[src/rtl/reset_pulse_gen.sv]
//============================================================================
// Module      : reset_pulse_gen
// Description : Initiator side of the reset fabric. Drives a timed active-low
//               reset pulse into a downstream reset synchronizer and completes
//               a handshake by watching that synchronizer's released resetn.
//               Optional ack-wait timeout enabled by RESET_PULSE_TIMEOUT_EN.
// Revision    : 1.0 - initial release
//============================================================================
`default_nettype none

module reset_pulse_gen #(
  parameter int PULSE_CYCLES   = 16,
  parameter int SYNC_STAGES    = 2,
  parameter int TIMEOUT_CYCLES = 1024
) (
  input  logic clk,
  input  logic reset,
  input  logic req,
  input  logic ack_resetn,
  output logic resetn_out,
  output logic reset_out,
  output logic busy,
  output logic done,
  output logic timeout
);

  localparam int                 c_CNT_W    = $clog2(PULSE_CYCLES + 1);
  localparam logic [c_CNT_W-1:0] c_CNT_LAST = c_CNT_W'(PULSE_CYCLES - 1);

  typedef enum logic [1:0] {
    ST_ASSERT  = 2'd0,
    ST_RELEASE = 2'd1,
    ST_DONE    = 2'd2,
    ST_IDLE    = 2'd3
  } state_t;

  // Elaboration-time guards on parameter ranges
  if (PULSE_CYCLES < 1) begin : g_chk_pulse
    $error("PULSE_CYCLES must be >= 1");
  end
  if (SYNC_STAGES < 2) begin : g_chk_sync
    $error("SYNC_STAGES must be >= 2");
  end
  if (TIMEOUT_CYCLES < 1) begin : g_chk_timeout
    $error("TIMEOUT_CYCLES must be >= 1");
  end

  state_t               r_state;
  logic [c_CNT_W-1:0]   r_cnt;
  logic                 r_resetn_out;
  logic                 r_busy;
  logic                 r_done;
  logic [SYNC_STAGES-1:0] r_ack_sync;
  logic                 w_ack_s;
  logic                 w_wait_hit;

`ifdef RESET_PULSE_TIMEOUT_EN
  localparam int                  c_WAIT_W    = $clog2(TIMEOUT_CYCLES + 1);
  localparam logic [c_WAIT_W-1:0] c_WAIT_LAST = c_WAIT_W'(TIMEOUT_CYCLES - 1);

  logic [c_WAIT_W-1:0] r_wait;
  logic                r_timeout;

  // The wait limit is reached on the last allowed waiting cycle
  assign w_wait_hit = (r_wait == c_WAIT_LAST);
  assign timeout    = r_timeout;
`else
  // Waits are unbounded in this build
  assign w_wait_hit = 1'b0;
  assign timeout    = 1'b0;
`endif

  // Bring the downstream released-resetn into the clk domain
  always_ff @(posedge clk or posedge reset) begin
    if (reset) begin
      r_ack_sync <= '0;
    end else begin
      r_ack_sync <= {r_ack_sync[SYNC_STAGES-2:0], ack_resetn};
    end
  end

  assign w_ack_s = r_ack_sync[SYNC_STAGES-1];

  // Pulse sequencer: hold low for the minimum time, then handshake with downstream
  always_ff @(posedge clk or posedge reset) begin
    if (reset) begin
      r_state      <= ST_ASSERT;
      r_cnt        <= '0;
      r_resetn_out <= 1'b0;
      r_busy       <= 1'b1;
      r_done       <= 1'b0;
`ifdef RESET_PULSE_TIMEOUT_EN
      r_wait       <= '0;
      r_timeout    <= 1'b0;
`endif
    end else begin
      r_done <= 1'b0;
      case (r_state)
        ST_ASSERT: begin
          r_resetn_out <= 1'b0;
          if (r_cnt != c_CNT_LAST) begin
            // Still inside the minimum low phase; the ack wait starts fresh
            r_cnt <= r_cnt + 1'b1;
`ifdef RESET_PULSE_TIMEOUT_EN
            r_wait <= '0;
`endif
          end else if (!w_ack_s || w_wait_hit) begin
            // Downstream has seen reset (or we gave up waiting): release it
            r_state      <= ST_RELEASE;
            r_resetn_out <= 1'b1;
`ifdef RESET_PULSE_TIMEOUT_EN
            r_wait <= '0;
            if (w_ack_s) begin
              r_timeout <= 1'b1;
            end
          end else begin
            r_wait <= r_wait + 1'b1;
`endif
          end
        end

        ST_RELEASE: begin
          r_resetn_out <= 1'b1;
          if (w_ack_s || w_wait_hit) begin
            // First cycle with ack seen high completes the sequence
            r_state <= ST_DONE;
            r_done  <= 1'b1;
`ifdef RESET_PULSE_TIMEOUT_EN
            if (!w_ack_s) begin
              r_timeout <= 1'b1;
            end
          end else begin
            r_wait <= r_wait + 1'b1;
`endif
          end
        end

        ST_DONE: begin
          r_state <= ST_IDLE;
          r_busy  <= 1'b0;
        end

        ST_IDLE: begin
          r_resetn_out <= 1'b1;
          if (req) begin
            // Accept a request: resetn_out falls on this same edge
            r_state      <= ST_ASSERT;
            r_cnt        <= '0;
            r_resetn_out <= 1'b0;
            r_busy       <= 1'b1;
`ifdef RESET_PULSE_TIMEOUT_EN
            r_wait    <= '0;
            r_timeout <= 1'b0;
`endif
          end
        end

        default: begin
          r_state <= ST_IDLE;
          r_busy  <= 1'b0;
        end
      endcase
    end
  end

  assign resetn_out = r_resetn_out;
  assign reset_out  = ~r_resetn_out;
  assign busy       = r_busy;
  assign done       = r_done;

endmodule

`default_nettype wire

[config.mk]
export PLATFORM = ihp-sg13g2
export DESIGN_NAME = reset_pulse_gen
export DESIGN_NICKNAME = d
export VERILOG_FILES = /design/src/rtl/reset_pulse_gen.sv
export SDC_FILE = /design/constraint.sdc
export NUM_CORES = 1
export LEC_CHECK = 0
export ABC_AREA = 1
export BUFFER_PORTS_ARGS = -buffer_cell sg13g2_buf_1
export CAP_MARGIN = 10
export CORE_AREA = 24 24 87 90
export CTS_BUF_LIST = sg13g2_buf_4
export DETAILED_ROUTE_END_ITERATION = 8
export DIE_AREA = 0 0 111 114
export HOLD_SLACK_MARGIN = 0.03
export PLACE_DENSITY_LB_ADDON = 0.05
export SLEW_MARGIN = 0
export SYNTH_ARGS = -nofsm -noshare
export SYNTH_HDL_FRONTEND = slang
export SYNTH_SLANG_ARGS = --single-unit
export TNS_END_PERCENT = 50
[constraint.sdc]
create_clock -name clk -period 0.8 [get_ports clk]
set_input_delay 0.12 -clock clk [delete_from_list [all_inputs] [get_ports clk]]
set_output_delay 0.12 -clock clk [all_outputs]
set_load 0.005 [all_outputs]
# Word level (Yosys, flattened, before mapping)
# Index checks and enable logic that the tools add are counted.
word_totals:
  output_inout_bits: 5
  inputBits: 4
  word_cells: 40
  ff_bits: 12
  romBits: 0
  latchBits: 0
  ramBits: 0
  memories: 0
op_classes:
  bitwise: 1
  n_lt_le_gt_ge: 0
  n_eq_ne: 9
  n_mul: 0
  n_addsub: 1
  div_mod_pow: 0
  shifts: 0
  n_mux: 16
  n_reduce_logical: 7
ops:
  columns: ["cell", "n"]
  rows:
  - ["$mux W5", 2]
  - ["$ne A2 B2 Y1 const B", 5]
  - ["$pmux W5 S2", 1]
  - ["$mux W2", 4]
  - ["$pmux W2 S4", 1]
  - ["$mux W1", 6]
  - ["$add A5 B1 Y5 const B", 1]
  - ["$ne A5 B4 Y1 const B", 1]
  - ["$eq A2 B2 Y1 const B", 2]
  - ["$reduce_and A4 Y1", 1]
  - ["$reduce_bool A2 Y1", 2]
  - ["$pmux W1 S3", 1]
  - ["$reduce_and A3 Y1", 1]
  - ["$reduce_bool A3 Y1", 1]
  - ["$eq A2 B1 Y1 const B", 1]
  - ["$logic_not A2 Y1", 1]
  - ["$pmux W1 S2", 1]
  - ["$reduce_and A2 Y1", 1]
  - ["$not A1 Y1", 1]

# Longest topological paths before layout
# Gate-level depths: netlist of run 1.
depth:
  ltp_word: 3
  depth_mapped: 7
  ltp_nobuf: 7

# Least setup slack after synthesis of run 1
# OpenSTA, ideal clock, no wires.
synth_path:
  kind: "flip-flop to flip-flop"
  start: "reg r_cnt[0]"
  end: "reg r_cnt[3]"
  path_stages_with_launch: 7
  setup_time_ns: 0.117
  arrival_time_ns: 0.722
  path_buffers: 0
  period_less_slack_ns: 0.839
  required_ns: 0.683
  slack_ns: -0.039
  cell_sequence: "dfrbpq_1 > nand2_2 > nor3_2 > nand3_1 > nand2_2 > nand2_1 > nand2_1"
synth_via:
  elab_chain_len: 3
  elab_cells_between_ends: 6
  classes_between: "add/sub: 1; eq/ne: 2; mux: 2; reduce/logical: 1"
synth_rtl:
  columns: ["element", "line_no", "rtl"]
  rows:
  - ["from (decl)", "49", "logic [c_CNT_W-1:0] r_cnt;"]
  - ["from (signal assigned)", "103", "r_cnt <= r_cnt + 1'b1;"]
  - ["$add A5 B1 Y5 / $ne A5 B4 Y1 (equally long branches)", "103, 101", null]
  - ["$mux W5 / $ne A2 B2 Y1 (equally long branches)", null, null]
  - ["$pmux W5 S2 / $reduce_and A3 Y1 (equally long branches)", null, null]
# Several ways; a longest one is shown, not always the timed one. The select of a mux whose other input is x is not followed.
# A chain may end at the register's enable or synchronous reset.

# Worst setup path in the final report of run 1
layout_path:
  start: "reg r_cnt[1]"
  end: "reg r_cnt[2]"
# Same word-level chain as after synthesis.

==> results_dict.tcl, run 1 <==
set metrics [dict create \
    status "finished, violations left" \
    failing_checks "negative setup slack" \
    area_growth_syn_to_layout_pct 29.6 \
    postSynthAreaPerCell_um2 14.9 \
    cp_data_required_time_ns 0.86 \
    grt_overflow_total 0 \
    synth_top_cell_by_area "sg13g2_dfrbpq_1" \
    hold_class "in2reg" \
    maximum_fanout_count_along_the_critical_path 3 \
    dp_hpwl_mm 1.46 \
    tritoncts "built" \
    buffer_levels_on_the_longest_clock_path 2 \
    cts_made_buffers 3 \
    clkLatencyLatePin_ns 0.17 \
    worstMarginPinSlew_ns 0.160 \
    global_route_wire_length_before_repair_mm 3.06 \
    htreeDepth 1 \
    post_dp_cell_area_um2 1280 \
    hold_ws_ns 0.161 \
    drt_pre_antenna_iters 3 \
    maxSlewHeadroom_pct 93.6 \
    ir_drop_mv 5.44 \
    synthTopCellsByArea "sg13g2_dfrbpq_1, sg13g2_nand2_1, sg13g2_nand3_1" \
    final.setup.tns_ns -0.00311 \
    pin_count_of_the_biggest_net_entering_global_routing 9 \
    final_cell_area_um2 1370 \
    yosysUniqueCellTypes 15 \
    dr.first_iter.drc_count 53 \
    design.core.area_um2 3800 \
    final.setup.worst_slack_ns -0.00311 \
    sequential_area_share_after_synthesis_pct 55.7 \
    num_vias 516 \
    power.density_nw_per_um2 1600 \
    fin_nets 110 \
    tap-cell-count 0 \
    final_max_slew_viol_count 0 \
    rsz0062_at_grt "true" \
    number_of_buffer_cells_added_on_primary_ports 7 \
    fillers 254 \
    yosys_register_bits 12 \
    grt_util_all_layers_pct 2.28 \
    die_h_um 114 \
    netlist_instances 71 \
    final_setup_violations 1 \
    finClkSkew_ns 0.00319 \
    layout.cells.most_common "sg13g2_buf_1" \
    wl_mm 1.80 \
    placementRows 16 \
    timing_hold_violations_final 0 \
    worstSetupStartpointType "flop" \
    share_of_final_layout_standard_cells_stronger_than_drive_strength_1_pct 15.2 \
    detail_route.wl_per_cell_um 17.1 \
    numClockSinks 12 \
    pins_over_their_fanout_limit 0 \
    die_area_um2 12700 \
    weighted_congestion_at_the_end_of_routability_driven_global_placement 0.492 \
    yosysWarnings 1 \
    max_clock_freq_mhz 1250 \
    cts.root.buffer_cell "sg13g2_buf_4" \
    drc_errors 0 \
    reg_clk_slew_reported_paths_ns 0.05 \
    preCtsSetupSlack_ns -0.0205 \
    drv.max_cap_violation_count 0 \
    post_synth_instance_area_um2 1060 \
    post-route-period-util_pct 100 \
    power.leakage_uw 0.157 \
    antenna_cells_inserted 0 \
    initial_utilization_pct 27.8 \
    die_width_um 111 \
    detail_route.vias_per_cell 4.91 \
    mappedNetlistNets 75 \
    path_class "reg2reg" \
    end_kind "flop" \
    num_io_pins 9 \
    period_minus_slack_ns 0.803 \
    final_cell_mix "sg13g2_buf_1, sg13g2_nand2_1, sg13g2_inv_1" \
    residual_antenna_violating_net_count_after_detailed_routing 0 \
    number_of_antenna_violations_at_the_first_check_in_global_routing 0 \
    synth.top_cell.area_share_pct 55.7 \
    worstPathArrival_ns 0.86 \
    grt_pass1_vias 542 \
]
[where the power goes]
| part | switching [uW] | internal [uW] | total (uW) |
|---|---|---|---|
| logic | 425 | 348 | 773 |
| registers | 59.7 | 1080 | 1140 |
| clock network | 133 | 142 | 275 |
| total | 617 | 1570 | 2190 |
[cells by family after synthesis]
family,count (synthesis),synth area share (%)
buf+inv,13,6.87
xor+xnor,1,1.37
flops,12,55.7
compound gates,8,6.87
simple gates,36,28.5
other cells,1,0.687
[sequential cells by signal, indices dropped and copies added (netlist names)]
| name | cells |
|---|---|
| r_cnt | 5 |
| r_ack_sync | 2 |
| r_state | 2 |
| busy | 1 |
| done | 1 |
| resetn_out | 1 |
[cell usage after synthesis]
library cell      n
sg13g2_inv_1     12
sg13g2_tielo      1
sg13g2_xnor2_1    1
sg13g2_nor2b_1    2
sg13g2_nand3_1    9
sg13g2_a21oi_1    2
sg13g2_buf_1      1
sg13g2_nor2_1     6
sg13g2_dfrbpq_1  12
sg13g2_nor3_1     1
sg13g2_nand2_1   14
sg13g2_o21ai_1    6
sg13g2_and2_1     1
sg13g2_nand2_2    2
sg13g2_nor3_2     1
[timing repair]
| item | CTS | global route |
|---|---|---|
| hold buffers | 1 | 0 |
| resized for setup | 3 | 2 |
| hold endpoints to repair | 1 | 0 |
| setup buffers | 0 | 1 |
| pin swaps | 2 | 1 |
| endpoints found under the setup margin | 5 | 8 |
[cell type report]
type | count | area, um^2 | area share, %
flip-flops and latches | 12 | 591 | 43.2
inverters | 12 | 67.1 | 4.91
clock inverters | 1 | 5.44 | 0.398
repair buffers | 31 | 258 | 18.8
tie cells | 1 | 7.26 | 0.531
clock buffers | 3 | 43.5 | 3.18
multi-input cells | 45 | 396 | 28.9
[routing by layer]
metal	vias up	track usage, %	wire, um
Metal3	9	3.78	857
Metal1	297	-	-
Metal2	210	5.55	871
Metal4	0	0	68
Metal5	-	0	0
[worst paths after layout]
| kind | depth (start not counted) | startpoint | end | slack [ns] |
|---|---|---|---|---|
| setup / recovery | 6 | r_cnt[1]$_DFFE_PP0P_ | r_cnt[2]$_DFFE_PP0P_ | -0.003 |
| hold / removal | 3 | req | r_state[1]$_DFFE_PP0P_ | 0.16 |
| setup reg to reg | 6 | r_cnt[1]$_DFFE_PP0P_ | r_cnt[2]$_DFFE_PP0P_ | -0.003 |
| hold reg to reg | 0 | r_ack_sync[0]$_DFF_PP0_ | r_ack_sync[1]$_DFF_PP0_ | 0.20 |
| max in group asynchronous | 3 | reset | r_cnt[1]$_DFFE_PP0P_ | 0.41 |
| min in group asynchronous | 2 | reset | r_ack_sync[0]$_DFF_PP0_ | 0.26 |
[critical path: stages, from the launching register on]
cell             delay [ns]
sg13g2_dfrbpq_2        0.19
sg13g2_buf_1           0.08
sg13g2_buf_1           0.10
sg13g2_nand3_1         0.09
sg13g2_a21oi_1         0.09
sg13g2_nand3_1         0.10
sg13g2_nand2_1         0.05
[metrics by stage]
| step | util (%) | power, uW | cells |
|---|---|---|---|
| after global placement | 33.7 | 1920 | 99 |
| final | 36.0 | 2190 | 105 |
| after detailed placement | 33.7 | 1900 | 99 |
| after CTS | 35.6 | 2210 | 104 |
| after floorplan | - | 1580 | 71 |
| after global routing | 36.0 | 2370 | 105 |
Note: power is estimated with default switching activity, not from simulation.
==> run 2, diff against run 1 <==
==> constraint.sdc (replaced) <==
create_clock -name clk -period 0.9 [get_ports clk]
set_input_delay 0.135 -clock clk [delete_from_list [all_inputs] [get_ports clk]]
set_output_delay 0.135 -clock clk [all_outputs]
set_load 0.005 [all_outputs]
==> run 2 against run 1 <==
  * The flow now finishes without violations
  * Via count is 6.2% lower
  * Sequential power decreased by 11%
  * Non-clock buffer count fell by 14
  * Flip-flop and latch count unchanged
  * Routed wire length decreased by 3.6%
  * Hold slack got worse by 0.12 ns
  * Clock-buffer cell count unchanged
  * Critical path type unchanged
  * Sequential share of layout area increased by 3.9 points
  * Fmax decreased by 4.9%
  * Combinational power shrank 20%
  * Cell area shrank 8.4%
==> results_dict.tcl, run 2 (synthesized netlist as in run 1, its figures left out) <==
set metrics [dict create \
    design.core.area_um2 3800 \
    p_switching_uw 536 \
    number_of_antenna_violations_at_the_first_check_in_global_routing 0 \
    global_route_wire_length_before_repair_mm 2.86 \
    rsz0062_at_grt "true" \
    buffer_levels_on_the_longest_clock_path 2 \
    grt_overflow_total 0 \
    worstPathArrival_ns 0.90 \
    finalNonFillerCells 90 \
    num_io_pins 9 \
    totalPowerFinal_uw 1870 \
    power.density_nw_per_um2 1490 \
    cp_data_required_time_ns 0.96 \
    tap-cell-count 0 \
    cts_made_buffers 3 \
    post-route-period-util_pct 93.8 \
    fin_nets 96 \
    weighted_congestion_at_the_end_of_routability_driven_global_placement 0.489 \
    top_regs "r_cnt x5, r_ack_sync x2, r_state x2" \
    initial_utilization_pct 27.8 \
    die_area_um2 12700 \
    die_h_um 114 \
    hold_class "in2reg" \
    cts-hold-fix-buffers 0 \
    path_class "reg2reg" \
    reg_clk_slew_reported_paths_ns 0.05 \
    final_cell_mix "sg13g2_nand2_1, sg13g2_buf_1, sg13g2_inv_1" \
    grt_util_all_layers_pct 2.07 \
    tritoncts "built" \
    pins_over_their_fanout_limit 0 \
    final_setup_violations 0 \
    pwr-share-clk_pct 12.7 \
    p_int_uw 1340 \
    placed_cells_incl_taps 86 \
    power.share.sequential_pct 54.4 \
    grt_pass1_vias 506 \
    numClockSinks 12 \
    htreeDepth 1 \
    post_dp_cell_area_um2 1180 \
    residual_antenna_violating_net_count_after_detailed_routing 0 \
    dp_hpwl_mm 1.38 \
    drt_pre_antenna_iters 4 \
    power.share.switching_pct 28.6 \
    ir_drop_mv 7.11 \
    area_growth_syn_to_layout_pct 18.7 \
    hold_ws_ns 0.0397 \
    worstMarginPinSlew_ns 0.148 \
    period_minus_slack_ns 0.844 \
    dr.first_iter.drc_count 37 \
    share_of_final_layout_standard_cells_stronger_than_drive_strength_1_pct 17.8 \
    maximum_fanout_count_along_the_critical_path 3 \
    maxSlewHeadroom_pct 94.1 \
    drc_errors 0 \
    final.setup.tns_ns 0 \
    final_max_slew_viol_count 0 \
    largest_reg_flops 5 \
    timing_hold_violations_final 0 \
    largest_register "r_cnt" \
    worstSetupStartpointType "flop" \
    placementRows 16 \
    cts.root.buffer_cell "sg13g2_buf_4" \
    num_vias 484 \
    fillers 269 \
    antenna_cells_inserted 0 \
    drv.max_cap_violation_count 0 \
    finClkSkew_ns 0.000492 \
    pin_count_of_the_biggest_net_entering_global_routing 9 \
    wl_mm 1.73 \
    end_kind "flop" \
    status "complete, no violations" \
    number_of_buffer_cells_added_on_primary_ports 7 \
    detail_route.wl_per_cell_um 19.2 \
    power.combinational.fraction_pct 32.9 \
    final_cell_area_um2 1250 \
    die_width_um 111 \
    multi_input_area_um2 399 \
    detail_route.vias_per_cell 5.38 \
    max_clock_freq_mhz 1180 \
    power.leakage_uw 0.162 \
    clkLatencyLatePin_ns 0.17 \
    register_area_um2 591 \
]
[run 2: power groups by stage]
stage | sequential [uW] | combinational (uW) | clock, uW
final | 1020 | 616 | 237
after global routing | 1030 | 722 | 264
after CTS | 1010 | 595 | 247
after detailed placement | 1020 | 582 | 0
after global placement | 1020 | 601 | 0
after floorplan | 1040 | 357 | 0
[run 2: per-stage QoR]
step | utilization (%) | setup slack, ns
after global routing | 33.0 | -0.0281
after detailed placement | 31.1 | 0.0107
after CTS | 32.3 | 0.0553
final | 33.0 | 0.0556
after global placement | 31.1 | -0.0310
after floorplan | - | 0.0611
[run 2: per-layer routing]
layer	GRT usage, %	wire (um)	vias up
Metal1	-	-	270
Metal5	0	0	-
Metal3	3.52	800	6
Metal4	0	17	0
Metal2	4.94	912	208
[run 2: final timing paths]
check                      cells past startpoint                    start  slack [ns]                 endpoint
max reg2reg                                    6     r_cnt[1]$_DFFE_PP0P_        0.06     r_cnt[0]$_DFFE_PP0P_
max                                            6     r_cnt[1]$_DFFE_PP0P_        0.06     r_cnt[0]$_DFFE_PP0P_
min                                            1               ack_resetn        0.04  r_ack_sync[0]$_DFF_PP0_
min in group asynchronous                      2                    reset        0.27  r_ack_sync[0]$_DFF_PP0_
max in group asynchronous                      3                    reset        0.51           done$_DFF_PP0_
min reg2reg                                    0  r_ack_sync[0]$_DFF_PP0_        0.20  r_ack_sync[1]$_DFF_PP0_
[run 2: worst max-delay path, stage by stage, from the launching register on]
cell	delay, ns
sg13g2_dfrbpq_2	0.19
sg13g2_nand2_2	0.06
sg13g2_nor3_2	0.11
sg13g2_nand3_1	0.16
sg13g2_buf_2	0.12
sg13g2_nand3_1	0.04
sg13g2_nand2_1	0.05
[run 2: what timing repair did]
action / in CTS / in global routing
setup endpoints to repair: 1 / 7
setup buffers: 0 / 1
pin swaps: 0 / 7
cloned: 0 / 0
resized for setup: 1 / 7
[run 2: layout make-up]
class	instances	area share [%]
Multi-Input combinational cell	45	31.8
Inverter	12	5.35
Sequential cell	12	47.2
Tie cell	1	0.579
Clock buffer	3	3.47
Timing Repair Buffer	17	11.6
==> run 3, diff against run 2 <==
--- a/config.mk
+++ b/config.mk
@@ -8,12 +8,13 @@
 export ABC_AREA = 1
 export BUFFER_PORTS_ARGS = -buffer_cell sg13g2_buf_1
 export CAP_MARGIN = 10
-export CORE_AREA = 24 24 87 90
+export CORE_AREA = 35 35 98 101
 export CTS_BUF_LIST = sg13g2_buf_4
 export DETAILED_ROUTE_END_ITERATION = 8
-export DIE_AREA = 0 0 111 114
+export DIE_AREA = 0 0 133 136
 export HOLD_SLACK_MARGIN = 0.03
 export PLACE_DENSITY_LB_ADDON = 0.05
+export SETUP_SLACK_MARGIN = 0.5
 export SLEW_MARGIN = 0
 export SYNTH_ARGS = -nofsm -noshare
 export SYNTH_HDL_FRONTEND = slang
==> run 3 against run 2 <==
  * Setup slack better by 0.014 ns
  * Largest cell class unchanged
  * Fmax up 1.7%
  * Cell count up 16%
  * Combinational power up 35%
  * Largest power group unchanged
  * First-iteration DRC count down 8.1%
  * Die area up 43%
  * Core utilization up 4.3 points
  * Clock-buffer cell count unchanged
  * Routed wire length up 17%
==> results_dict.tcl, run 3 (synthesized netlist as in run 1, its figures left out) <==
set metrics [dict create \
    top_regs "r_cnt x5, r_ack_sync x2, r_state x2" \
    weighted_congestion_at_the_end_of_routability_driven_global_placement 0.480 \
    design.core.area_um2 3800 \
    wl_mm 2.02 \
    detail_route.wl_per_cell_um 19.4 \
    worstMarginPinSlew_ns 0.157 \
    rsz0062_at_grt "true" \
    area_growth_syn_to_layout_pct 34.2 \
    htreeDepth 1 \
    number_of_buffer_cells_added_on_primary_ports 7 \
    worst_path_dominant_cell_family "simple AND/OR/NAND/NOR gates" \
    final.setup.tns_ns 0 \
    power.density_nw_per_um2 1490 \
    drv.max_cap_violation_count 0 \
    die_area_um2 18100 \
    detail_route.vias_per_cell 5.06 \
    tritoncts "built" \
    fin_nets 109 \
    maximum_fanout_count_along_the_critical_path 3 \
    tap-cell-count 0 \
    clkLatencyLatePin_ns 0.17 \
    hold_class "in2reg" \
    die_width_um 133 \
    layout.cells.most_common "sg13g2_buf_1" \
    placementRows 16 \
    residual_antenna_violating_net_count_after_detailed_routing 0 \
    num_vias 526 \
    grt_overflow_total 0 \
    post-route-util_pct 37.3 \
    largest_reg_flops 5 \
    pin_count_of_the_biggest_net_entering_global_routing 9 \
    crit_path_max_incr_delay_ns 0.20 \
    final_setup_violations 0 \
    worstPathArrival_ns 0.89 \
    dr.first_iter.drc_count 34 \
    period_minus_slack_ns 0.830 \
    pins_over_their_fanout_limit 0 \
    maxSlewHeadroom_pct 93.7 \
    drc_errors 0 \
    initial_utilization_pct 27.8 \
    worstSetupStartpointType "flop" \
    status "complete, no violations" \
    wl_metal4_um 73 \
    buffer_levels_on_the_longest_clock_path 2 \
    finClkSkew_ns 0.00166 \
    worst_path_max_delay_cell "sg13g2_dfrbpq_1" \
    global_route_wire_length_before_repair_mm 3.18 \
    final_cell_mix "sg13g2_buf_1, sg13g2_nand2_1, sg13g2_nand3_1" \
    reg_clk_slew_reported_paths_ns 0.05 \
    drt_pre_antenna_iters 4 \
    grt_util_all_layers_pct 1.63 \
    cts.root.buffer_cell "sg13g2_buf_4" \
    share_of_final_layout_standard_cells_stronger_than_drive_strength_1_pct 29.8 \
    critical_path_buf_inv_count 2 \
    timing_hold_violations_final 0 \
    numClockSinks 12 \
    antenna_cells_inserted 0 \
    largest_register "r_cnt" \
    ir_drop_mv 4.62 \
    cts_made_buffers 3 \
    die_h_um 136 \
    wl_metal3_um 939 \
    dp_hpwl_mm 1.44 \
    cp_data_required_time_ns 0.96 \
    max_clock_freq_mhz 1200 \
    post-route-period-util_pct 92.3 \
    cp_common_cell "sg13g2_nand3_1" \
    path_class "reg2reg" \
    crit_path_cell_trace "inv_2 -> nor3_2 -> nand3_1 -> buf_2 -> nand3_1 -> nand2_1" \
    final_max_slew_viol_count 0 \
    wl_metal2_mm 1.01 \
    totalPowerFinal_uw 2120 \
    number_of_antenna_violations_at_the_first_check_in_global_routing 0 \
    end_kind "flop" \
    power.leakage_uw 0.155 \
    grt_pass1_vias 534 \
    num_io_pins 9 \
]
[run 3: area by class of cell]
class                   instances  area (um^2)
tie cells                       1         7.26
flip-flops and latches         12          597
clock buffers                   3         43.5
clock inverters                 1         5.44
multi-input cells              45          403
fillers                       250         2390
inverters                      12         76.2
repair buffers                 30          285
[run 3: per-stage QoR]
| stage | setup WS (ns) | std cells | area (um^2) | hold slack [ns] |
|---|---|---|---|---|
| 2_1_floorplan | 0.0865 | 71 | 1060 | 0.167 |
| 3_3_place_gp | 0.00910 | 91 | 1210 | 0.186 |
| 3_5_place_dp | 0.0510 | 91 | 1210 | 0.186 |
| 4_1_cts | 0.0929 | 101 | 1340 | 0.0288 |
| 5_1_grt | -0.00271 | 104 | 1420 | 0.0259 |
| 6_report | 0.0697 | 104 | 1420 | 0.0372 |
[run 3: report_power, final]
group | switching, uW | internal, uW | total, uW
logic | 413 | 418 | 831
clock network | 116 | 126 | 242
registers | 69.9 | 975 | 1040
[run 3: worst paths after layout]
path                                           end  slack (ns)  cells after the start               startpoint
max                           r_cnt[1]$_DFFE_PP0P_        0.07                      6     r_cnt[2]$_DFFE_PP0P_
min                        r_ack_sync[0]$_DFF_PP0_        0.04                      1               ack_resetn
max reg2reg                   r_cnt[1]$_DFFE_PP0P_        0.07                      6     r_cnt[2]$_DFFE_PP0P_
min reg2reg                r_ack_sync[1]$_DFF_PP0_        0.20                      0  r_ack_sync[0]$_DFF_PP0_
max in group asynchronous     r_cnt[0]$_DFFE_PP0P_        0.54                      3                    reset
min in group asynchronous  r_ack_sync[0]$_DFF_PP0_        0.19                      2                    reset
[run 3: timing repair]
item | in CTS | in global routing
setup buffers | 6 | 3
pin swaps | 4 | 4
endpoints found under the hold margin | 1 | 1
endpoints found under the setup margin | 22 | 22
gates resized for setup | 14 | 10
[run 3: metal layers]
metal	part of all wire [%]	up-vias	global-route usage, %
Metal5	0	-	0
Metal1	-	297	-
Metal4	3.6	0	0.101
Metal2	50	219	3.75
Metal3	46	10	2.79
